### src/rtl/dev_pkg.sv
// Shared definitions for the keyboard/screen device driver: CSR bit
// positions, register addresses and the CSR type.
package dev_pkg;

  localparam int CSR_IE  = 4;
  localparam int CSR_OF  = 3;
  localparam int CSR_DBA = 2;
  localparam int CSR_IO  = 1;

  localparam logic [1:0] ADDR_KB_CSR  = 2'd0;
  localparam logic [1:0] ADDR_KB_DR   = 2'd1;
  localparam logic [1:0] ADDR_SCR_CSR = 2'd2;
  localparam logic [1:0] ADDR_SCR_DR  = 2'd3;

  typedef logic [7:0] csr_t;

  // Assemble a CSR image; unlisted bits read as 0.
  function automatic csr_t make_csr(input logic ie, input logic of,
                                    input logic dba, input logic io);
    csr_t c;
    c          = '0;
    c[CSR_IE]  = ie;
    c[CSR_OF]  = of;
    c[CSR_DBA] = dba;
    c[CSR_IO]  = io;
    return c;
  endfunction

endpackage

### src/rtl/dev_sync_fifo.sv
// Single-clock first-word-fall-through FIFO. dout shows the head entry
// and reads as 0 while empty. A push on a full FIFO is accepted only when
// a pop happens in the same cycle. DEPTH must be a power of 2.
module dev_sync_fifo #(
  parameter int WIDTH = 8,
  parameter int DEPTH = 8
) (
  input  logic                       clk,
  input  logic                       rst_n,
  input  logic                       push,
  input  logic                       pop,
  input  logic [WIDTH-1:0]           din,
  output logic [WIDTH-1:0]           dout,
  output logic                       full,
  output logic                       empty,
  output logic [$clog2(DEPTH):0]     count
);

  localparam int AW = $clog2(DEPTH);
  localparam int CW = $clog2(DEPTH) + 1;

  logic [WIDTH-1:0] mem [DEPTH];
  logic [AW-1:0]    wr_ptr;
  logic [AW-1:0]    rd_ptr;
  logic             do_push;
  logic             do_pop;

  assign empty   = (count == '0);
  assign full    = (count == CW'(DEPTH));
  assign do_pop  = pop && !empty;
  assign do_push = push && (!full || do_pop);
  assign dout    = empty ? '0 : mem[rd_ptr];

  // Pointer and occupancy bookkeeping; pointers wrap modulo DEPTH.
  always_ff @(posedge clk or negedge rst_n) begin
    if (!rst_n) begin
      wr_ptr <= '0;
      rd_ptr <= '0;
      count  <= '0;
    end else begin
      if (do_push) wr_ptr <= wr_ptr + 1'b1;
      if (do_pop)  rd_ptr <= rd_ptr + 1'b1;
      case ({do_push, do_pop})
        2'b10:   count <= count + 1'b1;
        2'b01:   count <= count - 1'b1;
        default: count <= count;
      endcase
    end
  end

  // Storage array; the head is read before this edge overwrites it.
  always_ff @(posedge clk) begin
    if (do_push) mem[wr_ptr] <= din;
  end

endmodule

### src/rtl/kb_scr_fifo_drv.sv
// Buffered keyboard/screen device driver with XM-23-style CSR/DR registers.
// Keyboard bytes queue in an RX FIFO; screen bytes queue in a TX queue that
// drains over scr_valid/scr_ready.
// Optional feature macro: KB_SCR_TX_FIFO_EN selects a TX_DEPTH-entry screen
// FIFO; without it the screen queue is a single holding register.
//
// Screen handshake: scr_valid is high whenever the screen queue holds a
// byte; scr_data is the head and stays stable until transferred; a byte
// transfers on every rising edge where scr_valid && scr_ready are both high.
module kb_scr_fifo_drv
  import dev_pkg::*;
#(
  parameter int DATA_W   = 8,
  parameter int RX_DEPTH = 8,
  parameter int TX_DEPTH = 4
) (
  input  logic              clk,
  input  logic              rst_n,
  input  logic [1:0]        bus_addr,
  input  logic              bus_rd,
  input  logic              bus_wr,
  input  logic [DATA_W-1:0] bus_wdata,
  output logic [DATA_W-1:0] bus_rdata,
  input  logic              kb_strobe,
  input  logic [DATA_W-1:0] kb_data,
  output logic              scr_valid,
  output logic [DATA_W-1:0] scr_data,
  input  logic              scr_ready,
  output logic              irq_kb,
  output logic              irq_scr
);

  logic rd_kb_dr, wr_kb_csr, wr_scr_csr, wr_scr_dr;
  logic rx_push, rx_pop, rx_full, rx_empty;
  logic tx_push, tx_pop, tx_full, tx_empty;
  logic kb_of_set, scr_of_set;
  logic kb_ie, kb_of, scr_ie, scr_of;
  logic [DATA_W-1:0] rx_dout, tx_dout, scr_last;
  logic [$clog2(RX_DEPTH):0] rx_count;
  csr_t kb_csr, scr_csr;
  logic unused_ok;

  assign rd_kb_dr   = bus_rd && (bus_addr == ADDR_KB_DR);
  assign wr_kb_csr  = bus_wr && (bus_addr == ADDR_KB_CSR);
  assign wr_scr_csr = bus_wr && (bus_addr == ADDR_SCR_CSR);
  assign wr_scr_dr  = bus_wr && (bus_addr == ADDR_SCR_DR);

  // Keyboard side: a pop frees the slot a same-cycle strobe lands in.
  assign rx_pop    = rd_kb_dr && !rx_empty;
  assign rx_push   = kb_strobe && (!rx_full || rx_pop);
  assign kb_of_set = kb_strobe && rx_full && !rx_pop;

  dev_sync_fifo #(.WIDTH(DATA_W), .DEPTH(RX_DEPTH)) u_rx_fifo (
    .clk   (clk),
    .rst_n (rst_n),
    .push  (rx_push),
    .pop   (rx_pop),
    .din   (kb_data),
    .dout  (rx_dout),
    .full  (rx_full),
    .empty (rx_empty),
    .count (rx_count)
  );

  // Screen side: same full/pop rule as the keyboard queue.
  assign tx_pop     = scr_valid && scr_ready;
  assign tx_push    = wr_scr_dr && (!tx_full || tx_pop);
  assign scr_of_set = wr_scr_dr && tx_full && !tx_pop;

`ifdef KB_SCR_TX_FIFO_EN
  logic [$clog2(TX_DEPTH):0] tx_count;

  dev_sync_fifo #(.WIDTH(DATA_W), .DEPTH(TX_DEPTH)) u_tx_fifo (
    .clk   (clk),
    .rst_n (rst_n),
    .push  (tx_push),
    .pop   (tx_pop),
    .din   (bus_wdata),
    .dout  (tx_dout),
    .full  (tx_full),
    .empty (tx_empty),
    .count (tx_count)
  );

  assign unused_ok = ^{rx_count, tx_count};
`else
  logic hold_v;

  // Single holding register; refilled in the same cycle it is drained.
  always_ff @(posedge clk or negedge rst_n) begin
    if (!rst_n) begin
      hold_v  <= 1'b0;
      tx_dout <= '0;
    end else if (tx_push) begin
      hold_v  <= 1'b1;
      tx_dout <= bus_wdata;
    end else if (tx_pop) begin
      hold_v  <= 1'b0;
    end
  end

  assign tx_full   = hold_v;
  assign tx_empty  = !hold_v;
  assign unused_ok = ^{rx_count, 32'(TX_DEPTH)};
`endif

  assign scr_valid = !tx_empty;
  assign scr_data  = tx_dout;

  // CSR state: IE is plain read/write; OF sets on a dropped byte and
  // clears on a 0 write, with the set taking priority.
  always_ff @(posedge clk or negedge rst_n) begin
    if (!rst_n) begin
      kb_ie  <= 1'b0;
      kb_of  <= 1'b0;
      scr_ie <= 1'b0;
      scr_of <= 1'b0;
    end else begin
      if (wr_kb_csr)  kb_ie  <= bus_wdata[CSR_IE];
      if (wr_scr_csr) scr_ie <= bus_wdata[CSR_IE];
      if (kb_of_set)                             kb_of <= 1'b1;
      else if (wr_kb_csr && !bus_wdata[CSR_OF])  kb_of <= 1'b0;
      if (scr_of_set)                            scr_of <= 1'b1;
      else if (wr_scr_csr && !bus_wdata[CSR_OF]) scr_of <= 1'b0;
    end
  end

  // Last byte written to the screen DR, returned by DR reads.
  always_ff @(posedge clk or negedge rst_n) begin
    if (!rst_n)         scr_last <= '0;
    else if (wr_scr_dr) scr_last <= bus_wdata;
  end

  assign kb_csr  = make_csr(kb_ie,  kb_of,  !rx_empty, 1'b1);
  assign scr_csr = make_csr(scr_ie, scr_of, !tx_full,  1'b0);

  // Registered read mux; the value holds until the next read.
  always_ff @(posedge clk or negedge rst_n) begin
    if (!rst_n) begin
      bus_rdata <= '0;
    end else if (bus_rd) begin
      case (bus_addr)
        ADDR_KB_CSR:  bus_rdata <= DATA_W'(kb_csr);
        ADDR_KB_DR:   bus_rdata <= rx_dout;
        ADDR_SCR_CSR: bus_rdata <= DATA_W'(scr_csr);
        default:      bus_rdata <= scr_last;
      endcase
    end
  end

  assign irq_kb  = kb_ie  && !rx_empty;
  assign irq_scr = scr_ie && !tx_full;

endmodule

### config.mk
export PLATFORM = asap7
export DESIGN_NAME = kb_scr_fifo_drv
export DESIGN_NICKNAME = d
export VERILOG_FILES = /design/src/rtl/dev_pkg.sv /design/src/rtl/dev_sync_fifo.sv /design/src/rtl/kb_scr_fifo_drv.sv
export SDC_FILE = /design/constraint.sdc
export NUM_CORES = 1
export LEC_CHECK = 0
export ABC_AREA = 1
export ABC_CLOCK_PERIOD_IN_PS = 320
export BUFFER_PORTS_ARGS = -buffer_cell BUFx2_ASAP7_75t_R
export CORE_UTILIZATION = 55
export CORNER = BC
export DETAILED_ROUTE_END_ITERATION = 8
export PLACE_DENSITY = 0.74
export REMOVE_ABC_BUFFERS = 1
export SLEW_MARGIN = 20
export SYNTH_ARGS = -nofsm -noshare
export SYNTH_HDL_FRONTEND = slang
export SYNTH_HIERARCHICAL = 1
export SYNTH_MINIMUM_KEEP_SIZE = 0
export SYNTH_SLANG_ARGS = --single-unit
### constraint.sdc
# times in ps, capacitances in fF
create_clock -name clk -period 320 [get_ports clk]
set_input_delay 80 -clock clk [delete_from_list [all_inputs] [get_ports clk]]
set_output_delay 80 -clock clk [all_outputs]
set_load 5 [all_outputs]
== Yosys cells after proc, flatten, opt, wreduce, memory -nomap -nowiden ==
Memory sizes are Yosys's and may differ from the RTL's.
Index checks and enable logic that the tools add are counted.
Widths: inputs -> output; s select.

* Bits in registers: 39
* Memory bits (writable): 64
* Input port bits: 24
* Output and inout bits: 19
* Word-level logic and storage cells: 66
* Memories kept: 1

* Add/subtract/negate cells: 4
* Equal/unequal tests: 6
* Muxes and demuxes: 11
* Reductions and logical operators: 33

{| class="wikitable"
|+ Memory list
! memory !! words !! bits a word !! rd ports !! clocked after Yosys merged registers in !! wr ports !! RTL line !! RTL
|-
| u_rx_fifo.mem || 8 || 8 || 1 || 0 || 1 || dev_sync_fifo.sv:22 || <nowiki>logic [WIDTH-1:0] mem [DEPTH];</nowiki>
|}

{| class="wikitable"
|+ Operator list
! cell !! number
|-
| $pmux 8 s3 || 1
|-
| $logic_and 1x1->1 || 18
|-
| $mux 1 || 8
|-
| $mux 8 || 1
|-
| $pmux 4 s2 || 1
|-
| $reduce_bool 2->1 || 4
|-
| $add 3x1->3 const B || 2
|-
| $eq 2x2->1 const B || 3
|-
| $logic_not 1->1 || 6
|-
| $add 4x1->4 const B || 1
|-
| $eq 2x1->1 const B || 2
|-
| $eq 4x4->1 const B || 1
|-
| $logic_not 4->1 || 1
|-
| $sub 4x1->4 const B || 1
|-
| $logic_or 1x1->1 || 3
|-
| $logic_not 2->1 || 1
|}

== Longest topological paths before layout ==
Gate-level depths: netlist of run 1.

* Depth in word-level cells: 8
* Gate-level depth with buffers: 13
* Mapped depth without buffers: 11

== Modules after synthesis ==
Netlist of run 1, hierarchy kept.

{| class="wikitable"
|+ By module, submodules not included
! module !! times used !! cells each !! area an instance (sq um) !! seq. area each (sq um)
|-
| dev_sync_fifo || 1 || 477 || 60.420 || 22.453
|-
| kb_scr_fifo_drv || 1 || 170 || 23.328 || 10.993
|}

== Worst setup path before layout of run 1 ==
No wires, ideal clock.

* Path kind: in2reg
* Start point: input bus_addr[0]
* End point: memory u_rx_fifo.mem[7][0]
* Setup time: 15.4 ps
* Arrival time: 264.5 ps
* Data required time: 304.6 ps
* Path slack: 40.1 ps
* Stages: 13
* Buffers on the path: 2
* Cells stage by stage: BUFx6f > INVx2 > NOR2x1 > NAND2x1 > OAI21x1 > AND2x2 > INVx1 > AOI21x1 > AND2x4 > BUFx12f > NAND2x2 > NOR2x1 > NOR2x1

* Longest elaborated chain between the ends: 8
* Elaborated cells between the ends (all ways): 10
* Classes of those cells: eq/ne: 1; mux: 2; reduce/logical: 7

{| class="wikitable"
|+ RTL lines
! element !! RTL line !! RTL
|-
| start: declaration || kb_scr_fifo_drv.sv:19 || <nowiki>input logic [1:0] bus_addr,</nowiki>
|-
| $eq 2x1->1 || kb_scr_fifo_drv.sv:43 || <nowiki>assign rd_kb_dr = bus_rd && (bus_addr == ADDR_KB_DR);</nowiki>
|-
| $logic_and 1x1->1 || kb_scr_fifo_drv.sv:43 ||
|-
| $logic_and 1x1->1 || kb_scr_fifo_drv.sv:49 || <nowiki>assign rx_pop = rd_kb_dr && !rx_empty;</nowiki>
|-
| $logic_or 1x1->1 || kb_scr_fifo_drv.sv:50 || <nowiki>assign rx_push = kb_strobe && (!rx_full || rx_pop);</nowiki>
|-
| $logic_and 1x1->1 || kb_scr_fifo_drv.sv:50 ||
|-
| named net rx_push || kb_scr_fifo_drv.sv:34 || <nowiki>logic rx_push, rx_pop, rx_full, rx_empty;</nowiki>
|-
| $logic_and 1x1->1 || dev_sync_fifo.sv:31 || <nowiki>assign do_push = push && (!full || do_pop);</nowiki>
|-
| $mux 1 || dev_sync_fifo.sv:53 || <nowiki>if (do_push) mem[wr_ptr] <= din;</nowiki>
|-
| $mux 1 (implied by the code) || dev_sync_fifo.sv:53 ||
|-
| end: declaration || dev_sync_fifo.sv:22 ||
|}

The timed path passes the listed nets, and every way through them passes these cells.

== Worst setup path after layout of run 1 ==
* Start point: register u_rx_fifo.count[1]
* End point: output irq_kb

* Longest elaborated chain between the ends: 3

{| class="wikitable"
|+ RTL lines
! element !! RTL line !! RTL
|-
| start: declaration || dev_sync_fifo.sv:16 || <nowiki>output logic [$clog2(DEPTH):0] count</nowiki>
|-
| start signal: assignment || dev_sync_fifo.sv:44 || <nowiki>2'b10: count <= count + 1'b1;</nowiki>
|-
| start signal: assignment || dev_sync_fifo.sv:45 || <nowiki>2'b01: count <= count - 1'b1;</nowiki>
|-
| start signal: assignment || dev_sync_fifo.sv:46 || <nowiki>default: count <= count;</nowiki>
|-
| $logic_not 4->1 || dev_sync_fifo.sv:28 || <nowiki>assign empty = (count == '0);</nowiki>
|-
| named net rx_empty || kb_scr_fifo_drv.sv:34 ||
|-
| $logic_not 1->1 || kb_scr_fifo_drv.sv:151 || <nowiki>assign irq_kb = kb_ie && !rx_empty;</nowiki>
|-
| $logic_and 1x1->1 || kb_scr_fifo_drv.sv:151 ||
|-
| end: declaration || kb_scr_fifo_drv.sv:29 || <nowiki>output logic irq_kb,</nowiki>
|}

The timed path passes the listed nets, and every way through them passes these cells.

==> results of run 1 <==
==> path summary, 6_finish.rpt <==
kind                                     from            endpoint  slack, ps  depth (start not counted)
max reg2reg                u_rx_fifo/count[1]  u_rx_fifo/count[2]         44                         10
max in group asynchronous               rst_n         scr_data[5]        238                          1
min reg2reg                       scr_data[6]         scr_data[6]         39                          1
min in group asynchronous               rst_n        bus_rdata[3]         47                          1
max                        u_rx_fifo/count[1]              irq_kb         40                          5
min                               scr_data[6]         scr_data[6]         39                          1
==> cells in the final DEF (no fill, tap or decap), types with 3 or more instances in the layout <==
master and count:
AND3x1 5, AO21x1 31, AO221x1 6, AOI211x1 4, AOI21x1 71, AOI221x1 6
BUFx2 43, BUFx3 8, BUFx4 9, DFFASRHQNx1 39, DFFHQNx1 64, INVx1 104
INVx2 4, NAND2x1 24, NAND2x2 11, NOR2x1 154, NOR2x2 5, NOR3x1 3
OA21x2 26, OAI21x1 26, OR4x1 8, TIEHIx1 39, XOR2x2 7
==> flip-flops by register name, summed over array words and instances (netlist names), 3 cells and up <==
signal / flops
bus_rdata: 8
scr_data: 8
scr_last: 8
u_rx_fifo/count: 4
u_rx_fifo/mem: 64
u_rx_fifo/rd_ptr: 3
u_rx_fifo/wr_ptr: 3
==> report_power, final <==
group / switching [mW] / internal (mW)
registers: 0.138 / 0.832
logic: 0.807 / 0.492
clock network: 0.165 / 0.114
total: 1.11 / 1.44
==> cells by family after synthesis <==
logic type,share of synthesized area
compound gates,0.234
fa+ha+maj,0.00244
buf+inv,0.100
other cells,0.00104
flops,0.399
simple gates,0.247
xor+xnor,0.0153
==> final cells by class <==
class,count,area [µm²],share of cell area
Timing Repair Buffer,51,3.91,0.0434
Tap cell,90,2.62,0.0292
Sequential cell,103,33.4,0.372
Clock buffer,12,1.40,0.0155
Tie cell,39,1.71,0.0190
Clock inverter,4,0.321,0.00356
Multi-Input combinational cell,399,41.8,0.464
Inverter,108,4.81,0.0534
==> layer usage <==
layer	vias to the layer above	wire [µm]	track usage	part of all wire
M1	2113	-	-	-
M2	2914	599	0.219	0.39
M3	253	763	0.190	0.50
M4	35	114	0.0171	0.075
M5	0	40	0.0292	0.026
M6	0	0	0	0
M7	-	0	0	0
==> impl_metrics.env, run 1 <==
export IMPL_rows=45
export IMPL_syn2layout_area_growth_pct=7.49
export IMPL_clock_sinks=103
export IMPL_htreeDepth=3
export IMPL_finalInstanceArea_um2=90.0
export IMPL_overflow=0
export IMPL_diodes=0
export IMPL_hold_class="reg -> reg"
export IMPL_die_area_um2=206
export IMPL_synthFlopType="DFFHQNx1"
export IMPL_nFillCells=809
export IMPL_core_um2=150
export IMPL_slew_viol_final=0
export IMPL_nets=736
export IMPL_ir_drop_v=0.00667
export IMPL_drt_vias_per_instance=6.59
export IMPL_startpoint_type="flip-flop"
export IMPL_fin_crit_ps=280
export IMPL_outcome="completed"
export IMPL_fin_ws_ps=39.7
export IMPL_p_per_area_mw_per_mm2=28300
export IMPL_path_cells="NAND2x2 -> NOR2x1 -> BUFx3 -> NOR2x1 -> BUFx2"
export IMPL_post_cts_resized=0
export IMPL_setup_viol=0
export IMPL_post_dp_hpwl_um=1140
export IMPL_path_clk_slew_ps=24
export IMPL_synth_area_um2=83.7
export IMPL_grt_max_degree=40
export IMPL_ys_ff_latch=103
export IMPL_cpMostUsedCell="NOR2x1"
export IMPL_drtIter0Drc=122
export IMPL_yosysTopAreaCell="DFFHQNx1"
export IMPL_whs_ps=38.7
export IMPL_syn_inst=647
export IMPL_cp_max_fo=6
export IMPL_yosysTopAreaCellShare=0.223
export IMPL_cts_buffers_inserted=9
export IMPL_synthDistinctLibCells=34
export IMPL_root_buffer="BUFx4"
export IMPL_die_w_um=14.3
export IMPL_period_share=0.876
export IMPL_ys_seq_area_frac=0.399
export IMPL_crit_path_end_kind="output port"
export IMPL_leakagePower_nw=42.8
export IMPL_cp_slowest_stage_delay_ps=58
export IMPL_yosysMostFrequentCell="NOR2x1"
export IMPL_place_congestion=0.577
export IMPL_clock_latency_ps=51
export IMPL_cap_viol_max_count=0
export IMPL_dp_worst_setup_slack_ps=22.5
export IMPL_antenna_left=0
export IMPL_clock_path_buffers=2
export IMPL_cts_tree="done"
export IMPL_worst_setup_path_type="reg -> out"
export IMPL_post_synth_cell_area_avg_um2=0.129
export IMPL_dp_cells=790
export IMPL_drive_above_1_share=0.177
export IMPL_finish_utilization=0.602
export IMPL_ctsHoldBuffers=0
export IMPL_hold_viol_final=0
export IMPL_grtUsageTotal=0.0935
export IMPL_drc=0
export IMPL_die_h_um=14.3
export IMPL_wire_per_inst_um=1.88
export IMPL_post_dp_cell_area_um2=88.3
export IMPL_final_cell_count_no_fill=806
export IMPL_synth_common_cells="NOR2x1, INVx1, AOI21x1"
export IMPL_dr_pass1_iters=4
export IMPL_power_mw=2.55
export IMPL_vias=5315
export IMPL_fmax_mhz=3570
export IMPL_start_util=0.560
export IMPL_worst_ep_arrival_time_ps=200
export IMPL_cts_setup_buffers=0
export IMPL_grt_pass1_wl_um=2470
export IMPL_yosys_warnings=33
export IMPL_crit_slowest_cell="DFFASRHQNx1"
export IMPL_crit_family="flip-flops"
export IMPL_pin_count=43
export IMPL_tns_ps=0
export IMPL_worst_pin_slew_ps=145
export IMPL_port_buffers=42
export IMPL_worstPathRequired_ps=240
export IMPL_grt_pass1_vias=5084
export IMPL_synth_area_leaders="DFFHQNx1, DFFASRHQNx1, NOR2x1"
export IMPL_synthArstFlopShare=0.379
export IMPL_slew_limit_headroom=0.547
export IMPL_rsz0062_at_grt="no"
export IMPL_wirelength_um=1520
export IMPL_final_setup_skew_ps=3.63
export IMPL_path_buf_inv=2
Note: power is estimated with default switching activity, not from simulation.
==> inputs of run 2 (changes only) <==
- RECOVER_POWER: not set -> 50
==> impl_metrics.env, run 2 (synthesis results as in run 1) <==
export IMPL_cap_viol_max_count=0
export IMPL_cts_buffers_inserted=9
export IMPL_tns_ps=0
export IMPL_vias=5381
export IMPL_root_buffer="BUFx4"
export IMPL_fmax_mhz=3420
export IMPL_drt_m2_wl_um=606
export IMPL_grt_pass1_vias=5084
export IMPL_core_um2=150
export IMPL_dr_pass1_iters=5
export IMPL_hold_class="reg -> reg"
export IMPL_drive_above_1_share=0.172
export IMPL_nets=736
export IMPL_ctsHoldBuffers=0
export IMPL_mostFrequentLayoutCell="NOR2x1"
export IMPL_die_w_um=14.3
export IMPL_final_setup_skew_ps=3.31
export IMPL_hold_viol_final=0
export IMPL_period_share=0.914
export IMPL_p_per_area_mw_per_mm2=28300
export IMPL_wire_per_inst_um=1.89
export IMPL_fin_crit_ps=292
export IMPL_final_cell_mix="NOR2x1, INVx1, AOI21x1"
export IMPL_htreeDepth=3
export IMPL_die_h_um=14.3
export IMPL_worstPathRequired_ps=240
export IMPL_diodes=0
export IMPL_worst_ep_arrival_time_ps=212
export IMPL_startpoint_type="flip-flop"
export IMPL_port_buffers=42
export IMPL_place_congestion=0.577
export IMPL_largest_reg_flops=64
export IMPL_rsz0062_at_grt="no"
export IMPL_wl_m4_um=110
export IMPL_setup_viol=0
export IMPL_cp_max_fo=6
export IMPL_grt_pass1_wl_um=2470
export IMPL_post_cts_resized=0
export IMPL_worst_pin_slew_ps=139
export IMPL_outcome="completed"
export IMPL_finalInstanceArea_um2=89.8
export IMPL_wl_m3_um=770
export IMPL_nFillCells=813
export IMPL_clock_path_buffers=2
export IMPL_slew_limit_headroom=0.565
export IMPL_register_area_um2=33.4
export IMPL_antenna_left=0
export IMPL_worst_setup_path_type="reg -> out"
export IMPL_drt_vias_per_instance=6.68
export IMPL_start_util=0.560
export IMPL_path_clk_slew_ps=22
export IMPL_cts_setup_buffers=0
export IMPL_die_area_um2=206
export IMPL_cts_tree="done"
export IMPL_drtIter0Drc=99
export IMPL_ir_drop_v=0.00666
export IMPL_top_register="u_rx_fifo/mem"
export IMPL_pin_count=43
export IMPL_slew_viol_final=0
export IMPL_clock_latency_ps=50
export IMPL_syn2layout_area_growth_pct=7.22
export IMPL_drc=0
export IMPL_rows=45
export IMPL_overflow=0
export IMPL_wirelength_um=1530
export IMPL_crit_path_end_kind="output port"
export IMPL_rrSetupSlack_ps=31
export IMPL_clock_sinks=103
export IMPL_grtUsageTotal=0.0935
export IMPL_post_dp_hpwl_um=1140
export IMPL_multi_input_area_um2=41.6
export IMPL_post_dp_cell_area_um2=88.3
export IMPL_leakagePower_nw=42.6
export IMPL_grt_max_degree=40
-- run 2: cell types whose count changed in the layout (fill, tap and decap cells not counted), moves of 2 or more --
cell | before | now
BUFx2 | 43 | 45
BUFx3 | 8 | 6
NAND2x1 | 24 | 26
NAND2x2 | 11 | 9
-- run 2: report_power, final --
group	internal, mW	switching, mW
logic	0.490	0.807
registers	0.832	0.136
clock network	0.114	0.165
total	1.44	1.11
-- run 2: worst max-delay path, stage by stage (launching register included) --
cell         delay [ps]
DFFASRHQNx1          55
NAND2x1              32
NOR2x1               19
BUFx2                25
NOR2x1                9
BUFx2                20
-- run 2: cell type report --
| cell class | count | area share |
|---|---|---|
| multi-input combinational | 399 | 0.464 |
| sequential | 103 | 0.372 |
| inverter | 108 | 0.0534 |
| timing repair buffer | 51 | 0.0432 |
| tap | 90 | 0.0292 |
| tie | 39 | 0.0190 |
| clock buffer | 12 | 0.0156 |
| clock inverter | 4 | 0.00357 |
-- run 2: final timing paths --
path / from / end / cells past startpoint
min in group asynchronous: rst_n / bus_rdata[3] / 1
setup / recovery: u_rx_fifo/count[1] / irq_kb / 5
hold / removal: scr_last[0] / bus_rdata[0] / 1
max in group asynchronous: rst_n / scr_last[5] / 1
setup reg to reg: u_rx_fifo/count[1] / u_rx_fifo/count[2] / 10
hold reg to reg: scr_last[0] / bus_rdata[0] / 1
-- run 2: routing by layer --
| metal | global-route usage | part of all wire |
|---|---|---|
| M4 | 0.0171 | 0.072 |
| M6 | 0 | 0 |
| M3 | 0.190 | 0.50 |
| M5 | 0.0292 | 0.026 |
| M2 | 0.219 | 0.40 |
| M7 | 0 | 0 |
-- run 2: metrics by stage --
stage	util	setup slack [ps]	instances	total power [mW]	hold WS, ps
3_5_place_dp	0.590	22.5	790	2.29	38.3
3_3_place_gp	0.590	27.3	790	2.27	37.8
5_1_grt	0.600	18.1	806	2.64	36.8
2_1_floorplan	-	24.6	649	2.08	36.9
6_report	0.600	27.5	806	2.54	37.3
4_1_cts	0.602	37.9	806	2.56	38.1
